==> config.mk <==
export PLATFORM = ihp-sg13g2
export DESIGN_NAME = scroll_sequencer
export DESIGN_NICKNAME = d
export VERILOG_FILES = /design/src/rtl/ogege_pkg.sv /design/src/rtl/scroll_axis_step.sv /design/src/rtl/scroll_sequencer.sv
export SDC_FILE = /design/constraint.sdc
export NUM_CORES = 1
export LEC_CHECK = 0
export ABC_AREA = 0
export BUFFER_PORTS_ARGS = -buffer_cell sg13g2_buf_1
export CAP_MARGIN = 25
export CORE_AREA = 20 20 295 271
export CTS_BUF_LIST = sg13g2_buf_8
export CTS_CLUSTER_DIAMETER = 100
export DETAILED_ROUTE_END_ITERATION = 8
export DIE_AREA = 0 0 315 291
export PLACE_DENSITY = 0.64
export SETUP_SLACK_MARGIN = 0.1
export SYNTH_ARGS = -nofsm -noshare
export SYNTH_HDL_FRONTEND = slang
export SYNTH_SLANG_ARGS = --single-unit
==> constraint.sdc <==
create_clock -name i_pix_clk -period 3.6 [get_ports i_pix_clk]
set_input_delay 0.18 -clock i_pix_clk [delete_from_list [all_inputs] [get_ports i_pix_clk]]
set_output_delay 0.18 -clock i_pix_clk [all_outputs]
set_load 0.03 [all_outputs]
==> src/rtl/ogege_pkg.sv <==
`default_nettype none
// ============================================================================
//  Module      : ogege_pkg
//  Description : Shared definitions for the ogege scroll command path:
//                scroll opcode, configuration field encodings, command bit
//                positions, sequencer state enum and a command packer.
//  Revision    : 1.0 - initial release
// ============================================================================
package ogege_pkg;

    // Opcode understood by text_area8x8 as "set scroll offset"
    localparam logic [3:0] SCROLL_OP    = 4'b0011;

    // Configuration register select (i_cfg_field)
    localparam logic [2:0] CFG_ENABLE   = 3'd0;
    localparam logic [2:0] CFG_VEL_X    = 3'd1;
    localparam logic [2:0] CFG_VEL_Y    = 3'd2;
    localparam logic [2:0] CFG_WRAP_X   = 3'd3;
    localparam logic [2:0] CFG_WRAP_Y   = 3'd4;
    localparam logic [2:0] CFG_OFFSET_X = 3'd5;
    localparam logic [2:0] CFG_OFFSET_Y = 3'd6;
    localparam logic [2:0] CFG_PERIOD   = 3'd7;

    // Command word layout: {op[31:28], layer[27:25], y[24:16], 6'b0, x[9:0]}
    localparam int CMD_OP_LSB    = 28;
    localparam int CMD_LAYER_LSB = 25;
    localparam int CMD_Y_LSB     = 16;
    localparam int CMD_X_LSB     = 0;

    // Scroll offset widths carried in the command
    localparam int OFF_X_W = 10;
    localparam int OFF_Y_W = 9;

    typedef enum logic [1:0] {
        IDLE   = 2'd0,
        UPDATE = 2'd1,
        EMIT   = 2'd2
    } seq_state_t;

    function automatic logic [31:0] scroll_cmd(
        input logic [2:0]         layer,
        input logic [OFF_Y_W-1:0] y,
        input logic [OFF_X_W-1:0] x
    );
        logic [31:0] cmd;
        cmd = '0;
        cmd[CMD_OP_LSB    +: 4]       = SCROLL_OP;
        cmd[CMD_LAYER_LSB +: 3]       = layer;
        cmd[CMD_Y_LSB     +: OFF_Y_W] = y;
        cmd[CMD_X_LSB     +: OFF_X_W] = x;
        return cmd;
    endfunction

endpackage
`default_nettype wire

==> src/rtl/scroll_axis_step.sv <==
`default_nettype none
// ============================================================================
//  Module      : scroll_axis_step
//  Description : Combinational wrap adder for one scroll axis.
//                o_next = i_offset + i_vel, folded back into [0, i_wrap].
//  Ports       : i_offset [W-1:0]  current offset
//                i_vel    [VW-1:0] signed velocity (two's complement)
//                i_wrap   [W-1:0]  largest legal offset
//                o_next   [W-1:0]  stepped and wrapped offset
//  Revision    : 1.0 - initial release
// ============================================================================
module scroll_axis_step #(
    parameter int W  = 10,
    parameter int VW = 4
) (
    input  logic [W-1:0]  i_offset,
    input  logic [VW-1:0] i_vel,
    input  logic [W-1:0]  i_wrap,
    output logic [W-1:0]  o_next
);

    // One extra bit holds the sign of the raw sum; |vel| <= wrap keeps a
    // single correction sufficient.
    logic [W:0] w_sum;
    logic [W:0] w_span;
    logic [W:0] w_fixed;
    logic       w_neg;
    logic       w_over;
    logic       w_unused_msb;

    assign w_span = {1'b0, i_wrap} + {{W{1'b0}}, 1'b1};
    assign w_sum  = {1'b0, i_offset} + {{(W + 1 - VW){i_vel[VW-1]}}, i_vel};
    assign w_neg  = w_sum[W];
    assign w_over = !w_neg && (w_sum > {1'b0, i_wrap});

    always_comb begin
        w_fixed = w_sum;
        if (w_neg) begin
            w_fixed = w_sum + w_span;
        end else if (w_over) begin
            w_fixed = w_sum - w_span;
        end
    end

    assign o_next       = w_fixed[W-1:0];
    assign w_unused_msb = w_fixed[W];

endmodule
`default_nettype wire

==> src/rtl/scroll_sequencer.sv <==
`default_nettype none
// ============================================================================
//  Module      : scroll_sequencer
//  Description : Per-frame scroll command generator. Holds per-layer scroll
//                offsets, velocities, wrap limits and enables; at every frame
//                end it steps the enabled layers and then emits one scroll
//                command per enabled layer over a valid/ready port.
//  Ports       : i_pix_clk, i_rst        clock, synchronous active-high reset
//                i_scan_column/i_scan_row current raster position
//                i_cfg_we/layer/field/data configuration write port
//                o_cmd_valid/i_cmd_ready/o_cmd_data  command handshake
//                o_busy         sequencer not idle
//                o_overrun      sticky: frame end seen while busy
//                o_frame_count  frames since the last period rollover
//  Revision    : 1.0 - initial release
// ============================================================================
module scroll_sequencer
    import ogege_pkg::*;
#(
    parameter int NUM_LAYERS = 4,
    parameter int HSZ        = 10,
    parameter int VSZ        = 9,
    parameter int HRES       = 640,
    parameter int VRES       = 480,
    parameter int VW         = 4,
    parameter int PW         = 6,
    parameter int WRAP_X_DEF = 671,
    parameter int WRAP_Y_DEF = 511,
    parameter int PERIOD_DEF = 60
) (
    input  logic           i_pix_clk,
    input  logic           i_rst,
    input  logic [HSZ-1:0] i_scan_column,
    input  logic [VSZ-1:0] i_scan_row,
    input  logic           i_cfg_we,
    input  logic [2:0]     i_cfg_layer,
    input  logic [2:0]     i_cfg_field,
    input  logic [15:0]    i_cfg_data,
    output logic           o_cmd_valid,
    input  logic           i_cmd_ready,
    output logic [31:0]    o_cmd_data,
    output logic           o_busy,
    output logic           o_overrun,
    output logic [PW-1:0]  o_frame_count
);

    localparam logic [2:0] c_last_idx = 3'(NUM_LAYERS - 1);

    // ---------------------------------------------------------------- state
    seq_state_t              r_state;
    logic [2:0]              r_idx;
    logic                    r_roll;
    logic [NUM_LAYERS-1:0]   r_en;
    logic [OFF_X_W-1:0]      r_off_x  [NUM_LAYERS];
    logic [OFF_Y_W-1:0]      r_off_y  [NUM_LAYERS];
    logic [VW-1:0]           r_vel_x  [NUM_LAYERS];
    logic [VW-1:0]           r_vel_y  [NUM_LAYERS];
    logic [OFF_X_W-1:0]      r_wrap_x [NUM_LAYERS];
    logic [OFF_Y_W-1:0]      r_wrap_y [NUM_LAYERS];
    logic [PW-1:0]           r_period;
    logic [PW-1:0]           r_frame_count;
    logic                    r_overrun;
    logic                    r_cmd_valid;
    logic [31:0]             r_cmd_data;
    logic                    r_busy;

    // ---------------------------------------------------------- combinational
    logic                    w_tick;
    logic                    w_rollover;
    logic                    w_cfg_layer_ok;
    logic                    w_unused;
    logic [OFF_X_W-1:0]      w_sel_off_x, w_sel_wrap_x, w_step_x;
    logic [OFF_Y_W-1:0]      w_sel_off_y, w_sel_wrap_y, w_step_y;
    logic [VW-1:0]           w_sel_vel_x, w_sel_vel_y;
    logic [OFF_X_W-1:0]      w_off_x_nxt [NUM_LAYERS];
    logic [OFF_Y_W-1:0]      w_off_y_nxt [NUM_LAYERS];
    logic                    w_first_found, w_next_found;
    logic [2:0]              w_first_idx, w_next_idx, w_tgt_idx;
    logic [OFF_X_W-1:0]      w_tgt_x;
    logic [OFF_Y_W-1:0]      w_tgt_y;
    logic [31:0]             w_tgt_cmd;

    assign w_tick = (i_scan_column == HSZ'(HRES - 1)) && (i_scan_row == VSZ'(VRES - 1));
    assign w_rollover = (r_period != '0) && (r_frame_count == (r_period - PW'(1)));
    assign w_cfg_layer_ok = ({1'b0, i_cfg_layer} < 4'(NUM_LAYERS));
    assign w_unused = &{1'b0, i_cfg_data};

    // Layer-indexed mux feeding the single pair of axis adders
    always_comb begin
        w_sel_off_x  = '0;
        w_sel_off_y  = '0;
        w_sel_vel_x  = '0;
        w_sel_vel_y  = '0;
        w_sel_wrap_x = '0;
        w_sel_wrap_y = '0;
        for (int k = 0; k < NUM_LAYERS; k++) begin
            if (r_idx == 3'(k)) begin
                w_sel_off_x  = r_off_x[k];
                w_sel_off_y  = r_off_y[k];
                w_sel_vel_x  = r_vel_x[k];
                w_sel_vel_y  = r_vel_y[k];
                w_sel_wrap_x = r_wrap_x[k];
                w_sel_wrap_y = r_wrap_y[k];
            end
        end
    end

    scroll_axis_step #(.W(OFF_X_W), .VW(VW)) u_step_x (
        .i_offset (w_sel_off_x),
        .i_vel    (w_sel_vel_x),
        .i_wrap   (w_sel_wrap_x),
        .o_next   (w_step_x)
    );

    scroll_axis_step #(.W(OFF_Y_W), .VW(VW)) u_step_y (
        .i_offset (w_sel_off_y),
        .i_vel    (w_sel_vel_y),
        .i_wrap   (w_sel_wrap_y),
        .o_next   (w_step_y)
    );

    // Next offset per layer: a software write beats the frame step
    for (genvar k = 0; k < NUM_LAYERS; k++) begin : g_layer
        logic w_wr_x, w_wr_y, w_step_here;
        assign w_wr_x = i_cfg_we && w_cfg_layer_ok && (i_cfg_layer == 3'(k))
                        && (i_cfg_field == CFG_OFFSET_X);
        assign w_wr_y = i_cfg_we && w_cfg_layer_ok && (i_cfg_layer == 3'(k))
                        && (i_cfg_field == CFG_OFFSET_Y);
        assign w_step_here = (r_state == UPDATE) && (r_idx == 3'(k)) && r_en[k];
        assign w_off_x_nxt[k] = w_wr_x ? i_cfg_data[OFF_X_W-1:0] :
                                w_step_here ? (r_roll ? '0 : w_step_x) : r_off_x[k];
        assign w_off_y_nxt[k] = w_wr_y ? i_cfg_data[OFF_Y_W-1:0] :
                                w_step_here ? (r_roll ? '0 : w_step_y) : r_off_y[k];
    end

    // Lowest enabled layer overall, and lowest enabled layer above r_idx
    always_comb begin
        w_first_found = 1'b0;
        w_first_idx   = '0;
        w_next_found  = 1'b0;
        w_next_idx    = '0;
        for (int k = NUM_LAYERS - 1; k >= 0; k--) begin
            if (r_en[k]) begin
                w_first_found = 1'b1;
                w_first_idx   = 3'(k);
            end
            if (r_en[k] && (3'(k) > r_idx)) begin
                w_next_found = 1'b1;
                w_next_idx   = 3'(k);
            end
        end
    end

    // Command for the layer about to be presented. Built from the next-cycle
    // offsets so the last UPDATE step is already visible in the first command.
    assign w_tgt_idx = (r_state == EMIT) ? w_next_idx : w_first_idx;

    always_comb begin
        w_tgt_x = '0;
        w_tgt_y = '0;
        for (int k = 0; k < NUM_LAYERS; k++) begin
            if (w_tgt_idx == 3'(k)) begin
                w_tgt_x = w_off_x_nxt[k];
                w_tgt_y = w_off_y_nxt[k];
            end
        end
    end

    assign w_tgt_cmd = scroll_cmd(w_tgt_idx, w_tgt_y, w_tgt_x);

    // --------------------------------------------------------- sequencer FSM
    always_ff @(posedge i_pix_clk) begin
        if (i_rst) begin
            r_state       <= IDLE;
            r_idx         <= '0;
            r_roll        <= 1'b0;
            r_en          <= '0;
            r_period      <= PW'(PERIOD_DEF);
            r_frame_count <= '0;
            r_overrun     <= 1'b0;
            r_cmd_valid   <= 1'b0;
            r_cmd_data    <= '0;
            r_busy        <= 1'b0;
            for (int k = 0; k < NUM_LAYERS; k++) begin
                r_off_x[k]  <= '0;
                r_off_y[k]  <= '0;
                r_vel_x[k]  <= '0;
                r_vel_y[k]  <= '0;
                r_wrap_x[k] <= OFF_X_W'(WRAP_X_DEF);
                r_wrap_y[k] <= OFF_Y_W'(WRAP_Y_DEF);
            end
        end else begin
            for (int k = 0; k < NUM_LAYERS; k++) begin
                r_off_x[k] <= w_off_x_nxt[k];
                r_off_y[k] <= w_off_y_nxt[k];
            end

            if (i_cfg_we) begin
                if (i_cfg_field == CFG_PERIOD) begin
                    r_period <= i_cfg_data[PW-1:0];
                end else if (w_cfg_layer_ok) begin
                    for (int k = 0; k < NUM_LAYERS; k++) begin
                        if (i_cfg_layer == 3'(k)) begin
                            case (i_cfg_field)
                                CFG_ENABLE: r_en[k]     <= i_cfg_data[0];
                                CFG_VEL_X:  r_vel_x[k]  <= i_cfg_data[VW-1:0];
                                CFG_VEL_Y:  r_vel_y[k]  <= i_cfg_data[VW-1:0];
                                CFG_WRAP_X: r_wrap_x[k] <= i_cfg_data[OFF_X_W-1:0];
                                CFG_WRAP_Y: r_wrap_y[k] <= i_cfg_data[OFF_Y_W-1:0];
                                default: ;
                            endcase
                        end
                    end
                end
            end

            case (r_state)
                IDLE: begin
                    if (w_tick) begin
                        r_state <= UPDATE;
                        r_idx   <= '0;
                        r_busy  <= 1'b1;
                        r_roll  <= w_rollover;
                        r_frame_count <= w_rollover ? '0 : (r_frame_count + PW'(1));
                    end
                end
                UPDATE: begin
                    if (w_tick) begin
                        r_overrun <= 1'b1;
                    end
                    if (r_idx == c_last_idx) begin
                        if (w_first_found) begin
                            r_state     <= EMIT;
                            r_idx       <= w_first_idx;
                            r_cmd_valid <= 1'b1;
                            r_cmd_data  <= w_tgt_cmd;
                        end else begin
                            r_state <= IDLE;
                            r_idx   <= '0;
                            r_busy  <= 1'b0;
                        end
                    end else begin
                        r_idx <= r_idx + 3'd1;
                    end
                end
                EMIT: begin
                    if (w_tick) begin
                        r_overrun <= 1'b1;
                    end
                    // o_cmd_valid is always high in EMIT
                    if (i_cmd_ready) begin
                        if (w_next_found) begin
                            r_idx      <= w_next_idx;
                            r_cmd_data <= w_tgt_cmd;
                        end else begin
                            r_state     <= IDLE;
                            r_idx       <= '0;
                            r_cmd_valid <= 1'b0;
                            r_busy      <= 1'b0;
                        end
                    end
                end
                default: begin
                    r_state <= IDLE;
                end
            endcase
        end
    end

    assign o_cmd_valid   = r_cmd_valid;
    assign o_cmd_data    = r_cmd_data;
    assign o_busy        = r_busy;
    assign o_overrun     = r_overrun;
    assign o_frame_count = r_frame_count;

endmodule
`default_nettype wire

==> results of run 1 <==
[state kept, by name (all words and copies together), names as in the netlist, 6 cells and up]
register,count
r_wrap_y,36
o_cmd_data,22
r_wrap_x,40
o_frame_count,6
r_off_x,40
r_vel_x,16
r_vel_y,16
r_off_y,36
r_period,6
[cell type report]
cell class / instances / area, um2
clock inverter: 2 / 16.3
sequential: 231 / 11300
multi-input combinational: 1531 / 16300
fill: 3965 / 33300
inverter: 64 / 357
tie: 240 / 1740
timing repair buffer: 417 / 3450
clock buffer: 42 / 991
[report_power, final]
part	internal [mW]	switching [mW]
clock network	0.864	0.695
registers	3.38	0.00656
logic	0.0653	0.173
[final timing paths]
path / depth (start not counted) / start / endpoint
worst min register to register: 2 / r_vel_x[2][2]$_SDFFCE_PN0P_ / r_vel_x[2][2]$_SDFFCE_PN0P_
worst max register to register: 22 / r_idx[1]$_SDFFE_PP0P_ / o_cmd_data[3]$_SDFFE_PP0P_
worst max-delay path: 22 / r_idx[1]$_SDFFE_PP0P_ / o_cmd_data[3]$_SDFFE_PP0P_
worst min-delay path: 3 / i_cfg_data[8] / r_wrap_x[3][8]$_SDFFCE_PN0P_
[kinds of logic (layout without fill, tap and decap cells)]
logic type                after synthesis  count (layout)  share of synthesized area (%)
xor gates and xnor gates               84              84                           4.02
AOI/OAI and AO/OA                     577             577                           19.3
and+or+nand+nor                       795             795                           22.6
DFF                                   231             231                           37.3
buffers and inverters                 344             525                           9.29
other                                   2             240                         0.0478
muxes                                  75              75                           7.45
[tightest hold or removal path: cells and delay by family]
kind,cells,cell delay [ns]
compound gates,1,0.04
simple gates,1,0.05
buf+inv,1,0.11
[metal layers]
layer / global-route usage (%) / part of all wire (%)
Metal2: 24.1 / 47
Metal3: 17.8 / 46
Metal4: 0.545 / 6.3
Metal5: 0.206 / 0.61
[what timing repair did]
action | CTS | global route
endpoints found under the hold margin | 0 | 0
pin swaps | 6 | 42
gates resized for setup | 3 | 44
setup buffers | 13 | 63
endpoints found under the setup margin | 46 | 90
hold buffers | 0 | 0
[cell usage in the layout (no fill, tap or decap), types with 9 or more instances in the layout]
cell type / n
o21ai_1: 246
buf_2: 30
nor4_1: 16
mux4_1: 45
inv_1: 60
nor2b_1: 29
buf_1: 358
a22oi_1: 70
and3_1: 14
buf_4: 12
nor2_1: 159
tielo: 9
or2_1: 24
dfrbpq_1: 229
nand2_1: 189
a221oi_1: 77
nand3_1: 106
tiehi: 231
nor3_1: 113
mux2_1: 29
buf_8: 59
xnor2_1: 62
and2_1: 42
a21o_1: 21
nand2b_1: 34
a21oi_1: 158
xor2_1: 22
nand4_1: 14
[through the flow]
step | instances | power [mW] | setup slack (ns) | hold slack, ns | util (%)
2_1_floorplan | 2346 | 3.58 | 0.596 | 0.266 | -
3_3_place_gp | 2407 | 3.64 | 0.0138 | 0.276 | 47.8
3_5_place_dp | 2407 | 3.64 | -0.117 | 0.282 | 47.8
4_1_cts | 2464 | 5.18 | 0.0836 | 0.129 | 49.5
5_1_grt | 2527 | 5.30 | 0.0531 | 0.143 | 50.7
6_report | 2527 | 5.19 | 0.249 | 0.144 | 50.7
==> metrics.txt, run 1 <==
total routed wirelength 76300 um; final instance area 34200 um2; Critical-path top delay cell mux4_1; Synth area leader dfrbpq_1; most frequent cell after synthesis o21ai_1; family with the most delay on the worst path compound AO/OA/AOI/OAI gates; antenna violations before repair 0; flop2flop setup slack roughly 0.25 ns; sequential area share after synthesis 37.3%; core area 67500 um2; height of the die between 200 and 300 um; Synth cell types 41; drt drc 0; max-fanout violation count 0; port bufs 70; Tightest Pin Transition 0.760 ns; WL Metal3 35300 um; slowest stage delay, CP 0.31 ns; Worst-Skew Late Latency 0.29 ns; Synth Cell Area 30300 um2; TritonCTS Buffers 39; Placed Area 32300 um2; Yosys top cell area share 37.3%; Most used DFF post-synth dfrbpq_1; H-tree levels 3; worst-path fanout max 8; CTS root buf buf_8; pin count of the biggest net entering global routing 9; RSZ-0062 raised after global routing yes; max-cap violations 0; Taps Inserted 0; Clock Sinks ~230; Crit path buffers/inverters 5; total power divided by cell area ~150 nW/um2; vias in the first global route ~16000; Clock Skew 0.0182 ns; CP Capture Type flip-flop; worst vdd ir 6580 uV; worst hold path class in2reg; critical path class reg2reg; final worst path period need 3.35 ns; final setup TNS 0 ns; DR WL/cell 30.2 um; WL Metal2 about 36000 um; Rows 65; gate count after technology mapping ~2100; Initial Utilization between 40 and 50%; Final nets 2569; Setup Viol. Count Final 0; top area cells in the synthesized netlist dfrbpq_1 (37%), o21ai_1 (7.4%), mux4_1 (5.7%); fmax 298 MHz; drt pass-1 iters 7; CP Launch Type flip-flop; synthesized flop and latch total 231; Rel. slew slack 69.7%; Die X about 320 um; Layout area overhead 12.6%; I/O Pins 86; total gr overflow 0; Post-synth top cells o21ai_1 (246), dfrbpq_1 (231), buf_1 (216); clock slew at reported path FFs approximately 0.04 ns; most used cell, CP o21ai_1; CTS Buffer Depth 3; HPWL after detailed placement 60700 um; all-layer global routing usage 10.5%; worst path cell trace buf_8 > mux4_1 > nand2_1 > a221oi_1 > or4_1 > a22oi_1 > nor2_2 > buf_4 > o21ai_1 > a221oi_1 > o21ai_1 > buf_2 > a22oi_1 > a21oi_2 > buf_2 > a22oi_1 > xnor2_1 > buf_8 > o21ai_1 > o21ai_1 > mux2_1 > o21ai_1; part of the cycle the worst path needs between 90% and 100%; post-route ant nets 0; final hold violation count 0; Metal4 Wirelength 4800 um; ratio of cells with drive above 1 in the final layout 5.78%; LEAKAGE between 2000 and 2500 nW; critical path arrival 3.47 ns; ant diodes 0; vias per cell roughly 6.6; Worst Path Required ~3.7 ns; first-pass GRT wire length 114000 um; Iter 0 DRT Violations 1225; Slew Limit Fails 0; status complete, no violations; Vias roughly 17000; TritonCTS clock tree built; Placer Congestion about 0.56; synthesis warning total 1; die area 91700 um2; synthesized area per cell about 14 um2
Power figures use the tool's default switching activity.
==> inputs of run 2 (changes only) <==
--- a/config.mk
+++ b/config.mk
@@ -8,11 +8,11 @@
 export ABC_AREA = 0
 export BUFFER_PORTS_ARGS = -buffer_cell sg13g2_buf_1
 export CAP_MARGIN = 25
-export CORE_AREA = 20 20 295 271
+export CORE_AREA = 20 20 357 226
 export CTS_BUF_LIST = sg13g2_buf_8
 export CTS_CLUSTER_DIAMETER = 100
 export DETAILED_ROUTE_END_ITERATION = 8
-export DIE_AREA = 0 0 315 291
+export DIE_AREA = 0 0 377 246
 export PLACE_DENSITY = 0.64
 export SETUP_SLACK_MARGIN = 0.1
 export SYNTH_ARGS = -nofsm -noshare
==> run 2 against run 1 <==
  * Via count grew 1.1%
  * Wire length grew 4.6%
  * Critical path depth is the same
  * Sequential power is essentially flat
  * Hold slack gained 0.0038 ns
  * Critical path type unchanged
  * Utilization grew 0.49 points
  * Total power is essentially flat
  * Largest power group unchanged
  * Cell area grew 0.89%
  * Global-route usage grew 0.36 points
  * First-iteration DRC count shrank 1.8%
==> metrics.txt, run 2 (synthesis gave the netlist of run 1 again) <==
status complete, no violations (unchanged); vias in the first global route 16800 (was 16200); Final nets 2606 (was 2569); vias per cell 6.60 (was 6.62); pre-CTS WS 0.0335 ns (was -0.117 ns); critical path arrival 3.60 ns (was 3.47 ns); ratio of cells with drive above 1 in the final layout 5.89% (was 5.78%); worst path cell trace buf_8 > mux2_1 > a22oi_1 > buf_2 > o21ai_1 > buf_1 > a21o_1 > nand4_1 > a221oi_1 > buf_2 > o21ai_1 > a22oi_1 > buf_2 > a21oi_1 > or4_1 > a221oi_1 > o21ai_1 > xnor2_1 > a221oi_1 > nor3_1 > o21ai_1 > nand3_1 (was buf_8 > mux4_1 > nand2_1 > a221oi_1 > or4_1 > a22oi_1 > nor2_2 > buf_4 > o21ai_1 > a221oi_1 > o21ai_1 > buf_2 > a22oi_1 > a21oi_2 > buf_2 > a22oi_1 > xnor2_1 > buf_8 > o21ai_1 > o21ai_1 > mux2_1 > o21ai_1); worst vdd ir 9030 uV (was 6580 uV); ant diodes 0 (unchanged); die area 92700 um2 (was 91700 um2); Worst Path Required 3.77 ns (was 3.72 ns); I/O Pins 86 (unchanged); total power divided by cell area 150 nW/um2 (was 152 nW/um2); Vias 16900 (was 16700); placed cells 2470 (was 2407); PnR worst setup slack 0.171 ns (was 0.249 ns); final instance area 34500 um2 (was 34200 um2); CP Launch Type flip-flop (unchanged); drt pass-1 iters 5 (was 7); Placed Area 32800 um2 (was 32300 um2); CP Capture Type flip-flop (unchanged); drt drc 0 (unchanged); total gr overflow 0 (unchanged); Taps Inserted 0 (unchanged); final hold violation count 0 (unchanged); Placer Congestion 0.556 (was 0.558); fmax 292 MHz (was 298 MHz); WL Metal3 40000 um (was 35300 um); largest registers r_off_x: 40 flops, r_wrap_x: 40 flops (unchanged); critical path class reg2reg (unchanged); CTS Buffer Depth 3 (unchanged); Metal4 Wirelength 3850 um (was 4800 um); height of the die 246 um (was 291 um); slowest stage delay, CP 0.24 ns (was 0.31 ns); Hold Buf Count CTS 0 (unchanged); max-fanout violation count 0 (unchanged); RSZ-0062 raised after global routing yes (unchanged); core area 67400 um2 (was 67500 um2); Critical-path top delay cell dfrbpq_2 (was mux4_1); H-tree levels 3 (unchanged); family with the most delay on the worst path compound AO/OA/AOI/OAI gates (unchanged); highest-count cells in the layout ignoring fill and taps buf_1 (384), o21ai_1 (246), tiehi (231) (was buf_1 (358), o21ai_1 (246), tiehi (231)); WL Metal2 34700 um (was 35700 um); Worst-Skew Late Latency 0.31 ns (was 0.29 ns); Die X 377 um (was 315 um); Initial Utilization 45.0% (about the same); most common cell after layout, fill and taps aside buf_1 (unchanged); LEAKAGE 2200 nW (was 2230 nW); port bufs 70 (unchanged); Finished Core Util 51.1% (was 50.7%); Layout area overhead 13.6% (was 12.6%); Rel. slew slack 64.9% (was 69.7%); TritonCTS clock tree built (unchanged); clock slew at reported path FFs 0.03 ns (was 0.04 ns); Iter 0 DRT Violations 1203 (was 1225); first-pass GRT wire length 119000 um (was 114000 um); flop2flop setup slack 0.17 ns (was 0.25 ns); CTS root buf buf_8 (unchanged); final cell count without fillers 2563 (was 2527); all-layer global routing usage 10.9% (was 10.5%); Final Total Pwr 5.18 mW (was 5.19 mW); Tightest Pin Transition 0.880 ns (was 0.760 ns); TritonCTS Buffers 38 (was 39); part of the cycle the worst path needs 95.2% (was 93.1%); worst hold path class in2reg (unchanged); pin count of the biggest net entering global routing 9 (unchanged); Clock Skew 0.0180 ns (was 0.0182 ns); Crit path buffers/inverters 5 (unchanged); final worst path period need 3.43 ns (was 3.35 ns); DR WL/cell 31.2 um (was 30.2 um); max-cap violations 0 (unchanged); total routed wirelength 79800 um (was 76300 um); Rows 53 (was 65); Setup Viol. Count Final 0 (unchanged); HPWL after detailed placement 63600 um (was 60700 um); Clock Sinks 231 (unchanged); Slew Limit Fails 0 (unchanged); post-route ant nets 0 (unchanged); most used cell, CP o21ai_1 (unchanged); antenna violations before repair 0 (unchanged); worst-path fanout max 7 (was 8)
==> run 2: path summary, 6_finish.rpt <==
check                              from                           to  cells past startpoint
max               r_idx[0]$_SDFFE_PP0P_   o_cmd_data[8]$_SDFFE_PP0P_                     22
min                       i_cfg_data[3]  r_vel_y[0][3]$_SDFFCE_PN0P_                      2
max reg2reg       r_idx[0]$_SDFFE_PP0P_   o_cmd_data[8]$_SDFFE_PP0P_                     22
min reg2reg  o_cmd_data[5]$_SDFFE_PP0P_   o_cmd_data[5]$_SDFFE_PP0P_                      2
==> run 2: layout make-up <==
class                           instances  area [um2]
Clock inverter                          1        5.44
Sequential cell                       231       11300
Fill cell                            3981       32900
Clock buffer                           41         967
Tie cell                              240        1740
Inverter                               64         356
Timing Repair Buffer                  455        3820
Multi-Input combinational cell       1531       16300
==> run 2: routing by layer <==
| layer | track usage (%) | vias up | share of wire (%) |
|---|---|---|---|
| Metal5 | 0.627 | - | 1.7 |
| Metal4 | 0.512 | 68 | 4.8 |
| Metal3 | 20.2 | 710 | 50 |
| Metal2 | 22.3 | 7854 | 43 |
| Metal1 | - | 8276 | - |
==> run 2: worst register-to-register path, stage by stage, from the launching register on <==
cell      delay [ns]
dfrbpq_2        0.24
buf_8           0.11
mux2_1          0.20
a22oi_1         0.12
buf_2           0.11
o21ai_1         0.12
buf_1           0.13
a21o_1          0.13
nand4_1         0.13
a221oi_1        0.20
buf_2           0.15
o21ai_1         0.10
a22oi_1         0.15
buf_2           0.13
a21oi_1         0.05
or4_1           0.23
a221oi_1        0.19
o21ai_1         0.10
xnor2_1         0.21
a221oi_1        0.21
nor3_1          0.08
o21ai_1         0.15
nand3_1         0.08
==> run 2: per-stage QoR <==
stage          TNS (ns)  hold WS (ns)
2_1_floorplan         0         0.266
3_3_place_gp          0         0.275
3_5_place_dp          0         0.280
4_1_cts               0        0.0997
5_1_grt         -0.0210         0.118
6_report              0         0.148
==> run 2: what timing repair did <==
action                                  in CTS  in global routing
gates resized for setup                      2                 39
endpoints found under the setup margin      12                 87
pin swaps                                    2                 49
setup buffers                                3                 48
==> run 2: report_power, final <==
group          internal [mW]  switching (mW)  total, mW
Clock                  0.841           0.712       1.55
Sequential              3.38         0.00669       3.39
Combinational         0.0656           0.177      0.243
==> inputs of run 3 (changes only) <==
--- a/config.mk
+++ b/config.mk
@@ -8,12 +8,13 @@
 export ABC_AREA = 0
 export BUFFER_PORTS_ARGS = -buffer_cell sg13g2_buf_1
 export CAP_MARGIN = 25
-export CORE_AREA = 20 20 357 226
+export CORE_AREA = 20 20 297 300
 export CTS_BUF_LIST = sg13g2_buf_8
 export CTS_CLUSTER_DIAMETER = 100
 export DETAILED_ROUTE_END_ITERATION = 8
-export DIE_AREA = 0 0 377 246
-export PLACE_DENSITY = 0.64
+export DIE_AREA = 0 0 317 320
+export PLACE_DENSITY = 0.58
+export REMOVE_ABC_BUFFERS = 1
 export SETUP_SLACK_MARGIN = 0.1
 export SYNTH_ARGS = -nofsm -noshare
 export SYNTH_HDL_FRONTEND = slang
==> run 3 against run 2 <==
  * Cell count decreased by 0.27%
  * Via count decreased by 1.4%
  * Fmax increased by 4.1%
  * Wire length decreased by 3.9%
  * Non-clock buffer count decreased by 7
  * Critical path type unchanged
==> metrics.txt, run 3 (synthesis gave the netlist of run 1 again) <==
status complete, no violations (unchanged); hold_ws 0.200 ns (was 0.148 ns); R2R Path Start r_idx[0]$_SDFFE_PP0P_ (unchanged); I/O Pins 86 (unchanged); TritonCTS Buffers 38 (unchanged); clock slew at reported path FFs 0.03 ns (about the same); Clock Sinks 231 (unchanged); max-cap violations 0 (unchanged); register area 11300 um2 (unchanged); HPWL after detailed placement 60600 um (was 63600 um); Final nets 2599 (was 2606); all-layer global routing usage 9.58% (was 10.9%); Slew Limit Fails 0 (unchanged); most common cell after layout, fill and taps aside buf_1 (unchanged); Tightest Pin Transition 0.585 ns (was 0.880 ns); flop2flop setup slack 0.30 ns (was 0.17 ns); part of the cycle the worst path needs 91.5% (was 95.2%); Taps Inserted 0 (unchanged); worst hold path class in2reg (unchanged); capturing point of the worst reg2reg path o_cmd_data[3]$_SDFFE_PP0P_ (was o_cmd_data[8]$_SDFFE_PP0P_); Worst setup endpoint o_cmd_data[3]$_SDFFE_PP0P_ (was o_cmd_data[8]$_SDFFE_PP0P_); vias in the first global route 16200 (was 16800); drt drc 0 (unchanged); R2R cell count 22 (unchanged); GRT Metal4 Usage 0.264% (was 0.512%); TritonCTS clock tree built (unchanged); worst vdd ir 2530 uV (was 9030 uV); Metal4 Wirelength 3680 um (was 3850 um); WL Metal2 38500 um (was 34700 um); Placer Congestion 0.529 (was 0.556); height of the die 320 um (was 246 um); ratio of cells with drive above 1 in the final layout 5.24% (was 5.89%); CP startpoint r_idx[0]$_SDFFE_PP0P_ (unchanged); WL Metal3 34500 um (was 40000 um); critical path class reg2reg (unchanged); GR Util Metal3 15.5% (was 20.2%); Setup Viol. Count Final 0 (unchanged); CTS Buffer Depth 3 (unchanged); fillers 4748 (was 3981); Hold Buf Count CTS 0 (unchanged); total routed wirelength 76800 um (was 79800 um); H-tree levels 3 (unchanged); total power divided by cell area 151 nW/um2 (was 150 nW/um2); Rows 73 (was 53); antenna violations before repair 0 (unchanged); max-fanout violation count 0 (unchanged); highest-count cells in the layout ignoring fill and taps buf_1 (392), o21ai_1 (246), tiehi (231) (was buf_1 (384), o21ai_1 (246), tiehi (231)); CP Launch Type flip-flop (unchanged); final worst path period need 3.30 ns (was 3.43 ns); Multi-input gate area 16300 um2 (about the same); first-pass GRT wire length 115000 um (was 119000 um); ant diodes 0 (unchanged); worst-path fanout max 7 (unchanged); placed cells 2476 (was 2470); core area 76300 um2 (was 67400 um2); Final Total Pwr 5.17 mW (was 5.18 mW); total gr overflow 0 (unchanged); Iter 0 DRT Violations 1066 (was 1203); critical path arrival 3.41 ns (was 3.60 ns); drt pass-1 iters 5 (unchanged); Vias 16700 (was 16900); largest registers r_off_x: 40 flops, r_wrap_x: 40 flops (unchanged); Layout area overhead 13.0% (was 13.6%); Metal2 Use GR 23.4% (was 22.3%); CTS root buf buf_8 (unchanged); post-route ant nets 0 (unchanged); Worst-Skew Late Latency 0.29 ns (was 0.31 ns); Die X 317 um (was 377 um); pin count of the biggest net entering global routing 9 (unchanged); final setup TNS 0 ns (unchanged); vias per cell 6.52 (was 6.60); Rel. slew slack 76.7% (was 64.9%); Clock Skew 0.0114 ns (was 0.0180 ns); LEAKAGE 2760 nW (was 2200 nW); RSZ-0062 raised after global routing no (was yes); Initial Utilization 39.8% (was 45.0%); GR peak layer Metal2 (unchanged); DR WL/cell 30.0 um (was 31.2 um); fmax 303 MHz (was 292 MHz); Finished Core Util 44.9% (was 51.1%); die area 101000 um2 (was 92700 um2); port bufs 70 (unchanged); final hold violation count 0 (unchanged); final cell count without fillers 2556 (was 2563); CP Capture Type flip-flop (unchanged); Worst Path Required 3.72 ns (was 3.77 ns)
## run 3: metal layers
metal   vias to the layer above  part of all wire, %
Metal1                     8275                    -
Metal2                     7788                   50
Metal3                      589                   45
Metal4                       11                  4.8
Metal5                        -                 0.15
## run 3: worst max-delay path, stage by stage, from the launching register on
cell      delay [ns]
dfrbpq_2        0.25
buf_8           0.11
mux4_1          0.23
buf_8           0.10
nand3_1         0.05
nand3_1         0.11
or4_2           0.32
buf_1           0.10
a21o_1          0.12
and2_1          0.08
a221oi_1        0.17
o21ai_1         0.08
o21ai_1         0.21
a22oi_1         0.13
buf_1           0.11
a21oi_2         0.13
a22oi_1         0.13
xnor2_1         0.15
buf_8           0.11
o21ai_1         0.10
o21ai_1         0.09
mux2_1          0.14
o21ai_1         0.11
## run 3: worst min-delay path by stage
stage,start,endpoint,slack (ns),cells after the start
3_5_place_dp,o_cmd_data[5]$_SDFFE_PP0P_,o_cmd_data[5]$_SDFFE_PP0P_,0.28,2
3_3_place_gp,r_vel_x[2][1]$_SDFFCE_PN0P_,r_vel_x[2][1]$_SDFFCE_PN0P_,0.28,2
4_1_cts,i_cfg_data[8],r_off_x[3][8]$_SDFF_PP0_,0.17,3
6_report,i_rst,o_cmd_data[26]$_SDFFE_PP0P_,0.20,2
5_1_grt,i_cfg_data[1],r_off_x[0][1]$_SDFF_PP0_,0.19,3
2_1_floorplan,i_rst,o_busy$_SDFFE_PP0P_,0.23,1
## run 3: timing repair
item | CTS | global route
gates cloned | 0 | 0
pin swaps | 0 | 31
endpoints found under the setup margin | 14 | 90
gates resized for setup | 4 | 42
setup buffers | 0 | 38
## run 3: report_power, final
part | internal, mW | switching, mW | total (mW)
combinational | 0.0658 | 0.175 | 0.241
clock | 0.841 | 0.703 | 1.55
sequential | 3.38 | 0.00632 | 3.39
## run 3: final cells by class
class,count,share of cell area [%]
timing repair buffer,448,10.6
clock buffer,41,2.82
inverter,64,1.03
multi-input combinational,1531,47.4
clock inverter,1,0.0159
tie,240,5.08
sequential,231,33.0
## run 3: metrics by stage
step                worst slack [ns]  cell area (um2)
floorplan                      -1.07            29600
global placement              0.0863            32800
detailed placement            0.0768            32800
CTS                           0.0917            33800
global route                  0.0644            34300
finish                         0.305            34300
